<file path="src/rtl/core_pkg.sv">
// core_pkg: shared pipeline constants for the RV32I core
package core_pkg;
  localparam int CTRL_W = 12;
  localparam int CTRL_ALU_OP_LSB = 0;
  localparam int CTRL_ALU_OP_W = 4;
  localparam int CTRL_ALU_SRC_BIT = 4;
  localparam int CTRL_BRANCH_BIT = 5;
  localparam int CTRL_JUMP_BIT = 6;
  localparam int CTRL_MEM_WRITE_BIT = 7;
  localparam int CTRL_MEM_SIZE_LSB = 8;
  localparam int CTRL_MEM_SIZE_W = 2;
  localparam int CTRL_WB_SEL_LSB = 10;
  localparam int CTRL_WB_SEL_W = 2;
  localparam logic [CTRL_W-1:0] CTRL_NOP = '0;
  localparam logic [4:0] REG_ZERO = 5'd0;
endpackage

</file>
<file path="src/rtl/load_use_detect.sv">
// load_use_detect: flags a decode instruction that reads the result of a load still in execute
module load_use_detect
  import core_pkg::*;
(
  input  logic       exe_valid,
  input  logic       exe_mem_read,
  input  logic [4:0] rd_exe,
  input  logic       id_valid,
  input  logic [4:0] id_rs1,
  input  logic [4:0] id_rs2,
  output logic       lu
);
  assign lu = exe_valid & exe_mem_read & (rd_exe != REG_ZERO) & id_valid &
              ((id_rs1 == rd_exe) | (id_rs2 == rd_exe));
endmodule

</file>
<file path="src/rtl/id_exe_reg.sv">
// id_exe_reg: decode-to-execute pipeline register with load-use bubble insertion and bubble counter
module id_exe_reg
  import core_pkg::*;
#(
  parameter int CTRL_W = core_pkg::CTRL_W,
  parameter int CNT_W = 16
) (
  input  logic              clk,
  input  logic              rst,
  input  logic              id_valid,
  input  logic [31:0]       id_pc,
  input  logic [31:0]       id_rs1_data,
  input  logic [31:0]       id_rs2_data,
  input  logic [31:0]       id_imm,
  input  logic [4:0]        id_rs1,
  input  logic [4:0]        id_rs2,
  input  logic [4:0]        id_rd,
  input  logic [CTRL_W-1:0] id_ctrl,
  input  logic              id_mem_read,
  input  logic              id_reg_write,
  input  logic              flush,
  input  logic              ext_stall,
  output logic              exe_valid,
  output logic [31:0]       exe_pc,
  output logic [31:0]       exe_rs1_data,
  output logic [31:0]       exe_rs2_data,
  output logic [31:0]       exe_imm,
  output logic [4:0]        rd_EXE,
  output logic [CTRL_W-1:0] exe_ctrl,
  output logic              exe_mem_read,
  output logic              exe_reg_write,
  output logic              stall_id,
  output logic [CNT_W-1:0]  bubble_cnt
);
  logic lu;
  load_use_detect u_lu (
    .exe_valid    (exe_valid),
    .exe_mem_read (exe_mem_read),
    .rd_exe       (rd_EXE),
    .id_valid     (id_valid),
    .id_rs1       (id_rs1),
    .id_rs2       (id_rs2),
    .lu           (lu)
  );
  assign stall_id = ext_stall | (lu & ~flush);
  // stage register: hold on ext_stall, bubble on flush or load-use, else capture decode
  always_ff @(posedge clk) begin
    if (rst | (~ext_stall & (flush | lu))) begin
      exe_valid     <= 1'b0;
      exe_pc        <= '0;
      exe_rs1_data  <= '0;
      exe_rs2_data  <= '0;
      exe_imm       <= '0;
      rd_EXE        <= REG_ZERO;
      exe_ctrl      <= CTRL_NOP[CTRL_W-1:0];
      exe_mem_read  <= 1'b0;
      exe_reg_write <= 1'b0;
    end else if (!ext_stall) begin
      exe_valid     <= id_valid;
      exe_pc        <= id_pc;
      exe_rs1_data  <= id_rs1_data;
      exe_rs2_data  <= id_rs2_data;
      exe_imm       <= id_imm;
      rd_EXE        <= id_valid ? id_rd : REG_ZERO;
      exe_ctrl      <= id_ctrl;
      exe_mem_read  <= id_valid & id_mem_read;
      exe_reg_write <= id_valid & id_reg_write;
    end
  end
  // saturating count of load-use bubbles; flushed bubbles are not counted
  always_ff @(posedge clk) begin
    if (rst) bubble_cnt <= '0;
    else if (~ext_stall & ~flush & lu & ~&bubble_cnt) bubble_cnt <= bubble_cnt + 1'b1;
  end
endmodule

</file>
<file path="config.mk">
export PLATFORM = asap7
export DESIGN_NAME = id_exe_reg
export DESIGN_NICKNAME = d
export VERILOG_FILES = /design/src/rtl/core_pkg.sv /design/src/rtl/load_use_detect.sv /design/src/rtl/id_exe_reg.sv
export SDC_FILE = /design/constraint.sdc
export NUM_CORES = 1
export LEC_CHECK = 0
export ABC_AREA = 1
export BUFFER_PORTS_ARGS = -buffer_cell BUFx2_ASAP7_75t_R
export CAP_MARGIN = 0
export CELL_PAD_IN_SITES_DETAIL_PLACEMENT = 0
export CELL_PAD_IN_SITES_GLOBAL_PLACEMENT = 1
export CORE_MARGIN = 3
export CORE_UTILIZATION = 39
export CORNER = TC
export CTS_BUF_LIST = BUFx16f_ASAP7_75t_R
export DETAILED_ROUTE_END_ITERATION = 12
export PLACE_DENSITY = 0.88
export SYNTH_ARGS = -nofsm -noshare
export SYNTH_HDL_FRONTEND = slang
export SYNTH_SLANG_ARGS = --single-unit
</file>
<file path="constraint.sdc">
# times in ps, capacitances in fF
create_clock -name clk -period 321 [get_ports clk]
set_input_delay 64.2 -clock clk [delete_from_list [all_inputs] [get_ports clk]]
set_output_delay 64.2 -clock clk [all_outputs]
set_load 2 [all_outputs]
</file>
==> flow_summary.yaml, run 1 <==
final_layout:
  fillers: 1514
  nets: 1455
  area.sequential_um2: 47.8
  final_util_pct: 52.7
  stdcell_count: 1434
  multi_input_area_um2: 59.8
  drive_gt1_share_pct: 42.8
  insertedDiodeCount: 0
  area_growth_pct: 31.9
power:
  finalPower_mw: 1.71
  power.switching_uw: 464
  power_switching_share_pct: 27.2
  p_comb_share_pct: 18.5
  power.density_mw_per_mm2: 10600
  power_frac_clock_pct: 42.4
  pwr-share-seq_pct: 39.0
  p_leak_nw: 143
  ir_worst_vdd_uv: 5800
  p_int_mw: 1.24
floorplanning:
  rows: 64
  fp.dieH_um: 23.7
  core_um2: 304
  io_pins: 327
  dieArea_um2: 560
  die_x_um: 23.7
  start_util_pct: 40.0
worst_setup_path:
  critPathLaunchType: "flip-flop"
  cp.arrival_ps: 272
  crit_top_cell: "BUFx3"
  path_class: "flip-flop to output pin"
  cp_max_fo: 4
  crit_path_end_kind: "output pin"
  path_cells: "BUFx3 > XOR2x2 > AND2x4 > NAND3x1 > AOI21x1 > AO21x1 > BUFx3"
  critPathRequiredTime_ps: 257
  crit_slowest_cell: "DFFHQNx1"
  critPathTopFamily: "flip-flops"
  crit_buf_inv: 2
  cpPeakStageDelay_ps: 65
yosys:
  synth.distinct_cells: 30
  synth_xor_area_share_pct: 2.93
  syn_area_um2: 122
  ys_seq_area_share_pct: 39.3
  synth_compound_area_share_pct: 14.7
  synth_comb_area_leader: "simple AND/OR/NAND/NOR gates"
  synth_nets: 1108
  synth_ff_type: "DFFHQNx1"
  synthCells: 946
  synth_seq_cells: 164
  synth-async-reset-ratio_pct: 0
  avgSynthCellArea_um2: 0.129
  synth_fa_ha_area_share_pct: 0
  yosys_warnings: 1
  synth-simple-area-share_pct: 31.5
timing:
  final_max_slew_viol_count: 0
  rsz0062_at_grt: "yes"
  fmax_ghz: 2.97
  fin_crit_ps: 336
  hold_viol_final: 0
  skew_ps: 7.14
  fin_crit_sh_pct: 105
  slew-limit-headroom_pct: 64.9
  tightest_slew_ps: 112
  final-setup-viol-count: 1
  setup_slack_ps: -15.5
  setup_tns_ps: -15.5
clocking:
  cts-root-buf: "BUFx16f"
  cts_buffers: 17
  cts.sinks: 164
  cts_tree: "done"
  cts_htree_levels: 4
  ctsHoldBuffers: 0
  path_clk_slew_ps: 14
  clkLatencyLatePin_ps: 62
  clockBufferDepth: 2
placed_design:
  dp_cells: 1379
  port_buffers: 326
  gp_congestion: 0.559
  hpwl_um: 2620
worst_hold_path:
  hp-class: "primary input to flip-flop"
drt:
  wl_per_cell_um: 2.25
  drtAntennaViolNets: 0
  drt_wl_total_um: 3220
  drtIter0Drc: 119
  drt-vias-per-instance: 5.84
  drc: 0
  via_count: 8378
  dr.pass1.iters: 3
status:
  violations: "setup timing"
  status: "complete, but fails checks"
grt:
  grt_pass1_vias: 8125
  globalRoute.totalOverflow: 0
  grt_pass1_wl_um: 4640
  grt_max_degree: 61
  groute.usage.overall_pct: 6.66
job:
  drv_cap: 0
-- final cells by class --
type / instances / area share, %
sequential: 164 / 29.8
multi-input combinational: 557 / 37.3
clock buffer: 20 / 4.00
timing repair inverter: 3 / 0.255
clock inverter: 12 / 0.809
tap: 128 / 2.33
inverter: 172 / 4.87
timing repair buffer: 378 / 20.6
-- state kept, by name (all words and copies together) (netlist names) --
register / count
exe_rs2_data: 32
exe_imm: 32
exe_mem_read: 1
exe_rs1_data: 32
rd_EXE: 5
exe_reg_write: 1
exe_pc: 32
exe_ctrl: 12
exe_valid: 1
bubble_cnt: 16
-- power groups by stage --
stage                     sequential [mW]  clock [mW]  combinational [mW]
final                               0.666       0.724               0.316
after global routing                0.667       0.752               0.334
after CTS                           0.666       0.734               0.298
after detailed placement            0.682           0               0.295
after global placement              0.682           0               0.294
after floorplan                     0.680           0               0.207
-- metal layers --
metal | vias to the layer above | share of wire (%) | routed length (µm) | global-route usage [%]
M1 | 3539 | - | - | -
M6 | 4 | 0 | 0 | 0
M5 | 6 | 9.5 | 305 | 3.73
M7 | - | 0 | 0 | 0
M4 | 163 | 19 | 607 | 6.72
M3 | 495 | 37 | 1200 | 10.6
M2 | 4171 | 34 | 1110 | 12.3
-- worst register-to-register path: cells and delay by family (launching register included) --
family / cells / stage delay [ps]
flops: 1 / 65
compound gates: 3 / 47
buf+inv: 7 / 129
simple gates: 3 / 62
-- cell usage after synthesis (all sizes together), types with 2 or more instances --
| cell type | n | area share (%) |
|---|---|---|
| AND2 | 9 | 0.65 |
| AO22 | 7 | 0.76 |
| AOI22 | 2 | 0.24 |
| BUF | 53 | 5.2 |
| NAND2 | 10 | 0.82 |
| NOR2 | 299 | 26 |
| AO21 | 142 | 10 |
| OAI21 | 17 | 1.6 |
| XOR2 | 18 | 2.4 |
| NOR3 | 2 | 0.37 |
| NAND3 | 19 | 2.6 |
| DFFHQN | 164 | 39 |
| AOI21 | 19 | 1.8 |
| OR3 | 4 | 0.29 |
| INV | 172 | 6.4 |
| AND3 | 3 | 0.22 |
| XNOR2 | 4 | 0.55 |
-- layout by cell type (no fill, tap or decap), types with 2 or more instances in the layout --
cell type,instances
XOR2x2,18
BUFx3,19
NAND2x1,8
INVx3,3
AO21x1,142
OR3x1,4
OAI21x1,17
AND3x1,3
DFFHQNx1,164
BUFx16f,21
INVx1,164
AO22x1,7
BUFx12f,18
XNOR2x2,2
BUFx2,324
NOR2x2,103
NOR2x1,196
AOI22x1,2
INVx6,4
BUFx6f,12
AND2x2,8
NAND3x1,18
AOI21x1,19
INVx2,8
INVx5,5
XNOR2x1,2
NAND2x2,2
-- cells by family after synthesis --
group / after synthesis
AO/OA/AOI/OAI: 188
XOR/XNOR: 22
buffers and inverters: 225
flip-flops: 164
AND/OR/NAND/NOR: 347
-- metrics by stage --
stage               setup WS, ps  area (µm²)  hold WS [ps]
CTS                        -18.6         155          33.5
floorplan                   11.0         122          51.9
global route               -27.3         160          35.5
finish                     -15.5         160          37.0
global placement            5.35         147          52.8
detailed placement         0.734         147          53.4
-- final timing paths --
path	end	start	cells after the start	slack [ps]
setup / recovery	stall_id	rd_EXE[1]	7	-15
hold / removal	exe_pc[27]	id_pc[27]	4	37
hold reg to reg	bubble_cnt[15]	bubble_cnt[15]	1	53
setup reg to reg	exe_pc[5]	rd_EXE[1]	13	2
-- timing repair --
action                                  CTS  global route
cloned                                    0            12
setup buffers                             5             6
gates resized for setup                   2            56
endpoints found under the setup margin    1           125
pin swaps                                 1             2
(Power assumes the default switching activity.)
==> run 2, diff against run 1 <==
--- a/config.mk
+++ b/config.mk
@@ -11,11 +11,13 @@
 export CELL_PAD_IN_SITES_DETAIL_PLACEMENT = 0
 export CELL_PAD_IN_SITES_GLOBAL_PLACEMENT = 1
 export CORE_MARGIN = 3
-export CORE_UTILIZATION = 39
+export CORE_UTILIZATION = 38
 export CORNER = TC
 export CTS_BUF_LIST = BUFx16f_ASAP7_75t_R
 export DETAILED_ROUTE_END_ITERATION = 12
-export PLACE_DENSITY = 0.88
+export PLACE_DENSITY = 0.89
 export SYNTH_ARGS = -nofsm -noshare
 export SYNTH_HDL_FRONTEND = slang
+export SYNTH_HIERARCHICAL = 1
+export SYNTH_MINIMUM_KEEP_SIZE = 0
 export SYNTH_SLANG_ARGS = --single-unit
==> run 2 against run 1 <==
The flow still finishes with violations (setup timing); utilization shrank 1.3 points; register-to-register slack about the same; fmax grew 3.7%; power is 7.9% lower; worst hold slack worse by 8.3 ps; critical path type unchanged.
==> flow_summary.yaml, run 2 <==
grt:
  grt_max_degree: 57
  grt_pass1_wl_um: 4670
  globalRoute.totalOverflow: 0
  grt_pass1_vias: 7691
  groute.usage.overall_pct: 7.23
final_layout:
  stdcell_count: 1404
  drive_gt1_share_pct: 44.8
  area_growth_pct: 32.5
  final_util_pct: 51.4
  nets: 1429
  layout_common_cells: "BUFx2 (325), NOR2x1 (172), DFFHQNx1 (164), INVx1 (162), AND2x2 (151)"
  insertedDiodeCount: 0
  final_common_cell: "BUFx2"
  fillers: 1576
yosys:
  synthCells: 942
  synth_area_leaders: "DFFHQNx1 (43%), NOR2x1 (14%), AND2x2 (12%)"
  synth-async-reset-ratio_pct: 0
  synth_ff_type: "DFFHQNx1"
  synth_seq_cells: 164
  synth.top_cell.area_share_pct: 43.3
  yosysTopAreaCell: "DFFHQNx1"
  synth_nets: 1104
  yosys_warnings: 33
  syn_area_um2: 111
  ys_seq_area_share_pct: 43.3
  synth.distinct_cells: 24
  synth_most_common_cell: "NOR2x1"
  netlist_top_cells_count: "NOR2x1 (172), INVx1 (169), DFFHQNx1 (164)"
  avgSynthCellArea_um2: 0.117
worst_setup_path:
  crit_path_end_kind: "output pin"
  worst_r2r_path_depth: 10
  cp_max_fo: 4
  cp.arrival_ps: 260
  critPathRequiredTime_ps: 257
  path_class: "flip-flop to output pin"
  critPathLaunchType: "flip-flop"
placed_design:
  gp_congestion: 0.576
  hpwl_um: 2670
  port_buffers: 326
  dp_cells: 1364
worst_hold_path:
  hp-class: "primary input to flip-flop"
  hold_depth: 2
clocking:
  cts.sinks: 164
  cts_htree_levels: 4
  clkLatencyLatePin_ps: 65
  cts_buffers: 17
  cts_tree: "done"
  path_clk_slew_ps: 14
  cts-root-buf: "BUFx16f"
  clockBufferDepth: 2
timing:
  final_max_slew_viol_count: 0
  fin_crit_sh_pct: 101
  setup_slack_ps: -3.37
  setup_tns_ps: -3.37
  slew-limit-headroom_pct: 59.3
  tightest_slew_ps: 130
  skew_ps: 10.6
  hold_ws_ps: 28.8
  final-setup-viol-count: 1
  hold_viol_final: 0
  fmax_ghz: 3.08
  fin_crit_ps: 324
  rsz0062_at_grt: "yes"
job:
  drv_cap: 0
floorplanning:
  io_pins: 327
  fp.dieH_um: 23.1
  rows: 62
  start_util_pct: 38.8
  core_um2: 285
  dieArea_um2: 532
  die_x_um: 23.1
power:
  power.switching_uw: 409
  power_frac_clock_pct: 44.7
  p_comb_share_pct: 13.5
  power_switching_share_pct: 26.1
  finalPower_mw: 1.57
  p_int_mw: 1.16
  p_leak_nw: 138
  power.density_mw_per_mm2: 10700
  pwr-share-seq_pct: 41.8
  ir_worst_vdd_uv: 5580
drt:
  drtIter0Drc: 163
  wl_per_cell_um: 2.31
  drt_wl_total_um: 3240
  drt-vias-per-instance: 5.83
  drc: 0
  via_count: 8192
  drtAntennaViolNets: 0
  dr.pass1.iters: 2
status:
  status: "complete, but fails checks"
  violations: "setup timing"
-- run 2: changes by cell type after synthesis, moves of 5 or more --
| cell | previous run | this run |
|---|---|---|
| INVx1 | 163 | 169 |
| XOR2x2 | 18 | 11 |
| NOR2x1 | 196 | 172 |
| NOR2x2 | 103 | 2 |
| BUFx3 | 6 | 1 |
| NAND2x1 | 8 | 22 |
| NAND3x1 | 18 | 4 |
| BUFx2 | 34 | 48 |
| OAI21x1 | 17 | 10 |
| BUFx12f | 12 | 0 |
| AND2x2 | 9 | 151 |
-- run 2: repair_timing --
item                                   in CTS  in global routing
hold buffers                                0                  0
gates cloned                                0                  1
pin swaps                                   2                  8
endpoints found under the hold margin       0                  0
gates resized for setup                     6                  8
setup endpoints to repair                   1                 54
setup buffers                               3                  4
-- run 2: per-layer routing --
metal / track usage, % / routed length, µm / vias up
M1: - / - / 3468
M3: 11.4 / 1170 / 531
M5: 4.02 / 309 / 0
M4: 6.87 / 600 / 182
M2: 14.0 / 1160 / 4011
M7: 0 / 0 / -
M6: 0 / 0 / 0
-- run 2: critical path, cell delays in order (launching register included) --
cell	delay, ps
DFFHQNx1	55
INVx2	15
XOR2x2	35
NOR2x1	13
NAND3x1	17
AOI21x1	16
AO21x1	23
BUFx3	20
-- run 2: cells by family after synthesis --
| group | synth area share [%] |
|---|---|
| simple gates | 29.1 |
| buf+inv | 10.2 |
| compound gates | 15.5 |
| xor+xnor | 1.89 |
| flops | 43.3 |
-- run 2: final timing paths --
path	startpoint	to	slack, ps
worst min register to register	bubble_cnt[15]	bubble_cnt[15]	59
worst max-delay path	rd_EXE[1]	stall_id	-3
worst max register to register	rd_EXE[1]	exe_imm[5]	1
worst min-delay path	rst	bubble_cnt[4]	29
-- run 2: power groups by stage --
stage          registers, mW  logic (mW)  clock network (mW)
2_1_floorplan          0.671       0.136                   0
3_3_place_gp           0.673       0.213                   0
3_5_place_dp           0.673       0.213                   0
4_1_cts                0.657       0.215               0.712
5_1_grt                0.657       0.225               0.733
6_report               0.656       0.212               0.702
-- run 2: per-stage QoR --
step,worst slack [ps],area [µm²]
6_report,-3.37,146
5_1_grt,-12.2,146
4_1_cts,-2.17,146
3_5_place_dp,1.98,137
3_3_place_gp,6.12,137
2_1_floorplan,0.214,111
-- run 2: layout make-up --
cell class	count	area, µm²	share of cell area [%]
multi-input cells	557	51.7	35.3
flip-flops and latches	164	47.8	32.6
repair buffers	356	27.5	18.7
inverters	171	7.64	5.22
clock buffers	18	5.77	3.94
well taps	124	3.62	2.47
clock inverters	14	2.45	1.67
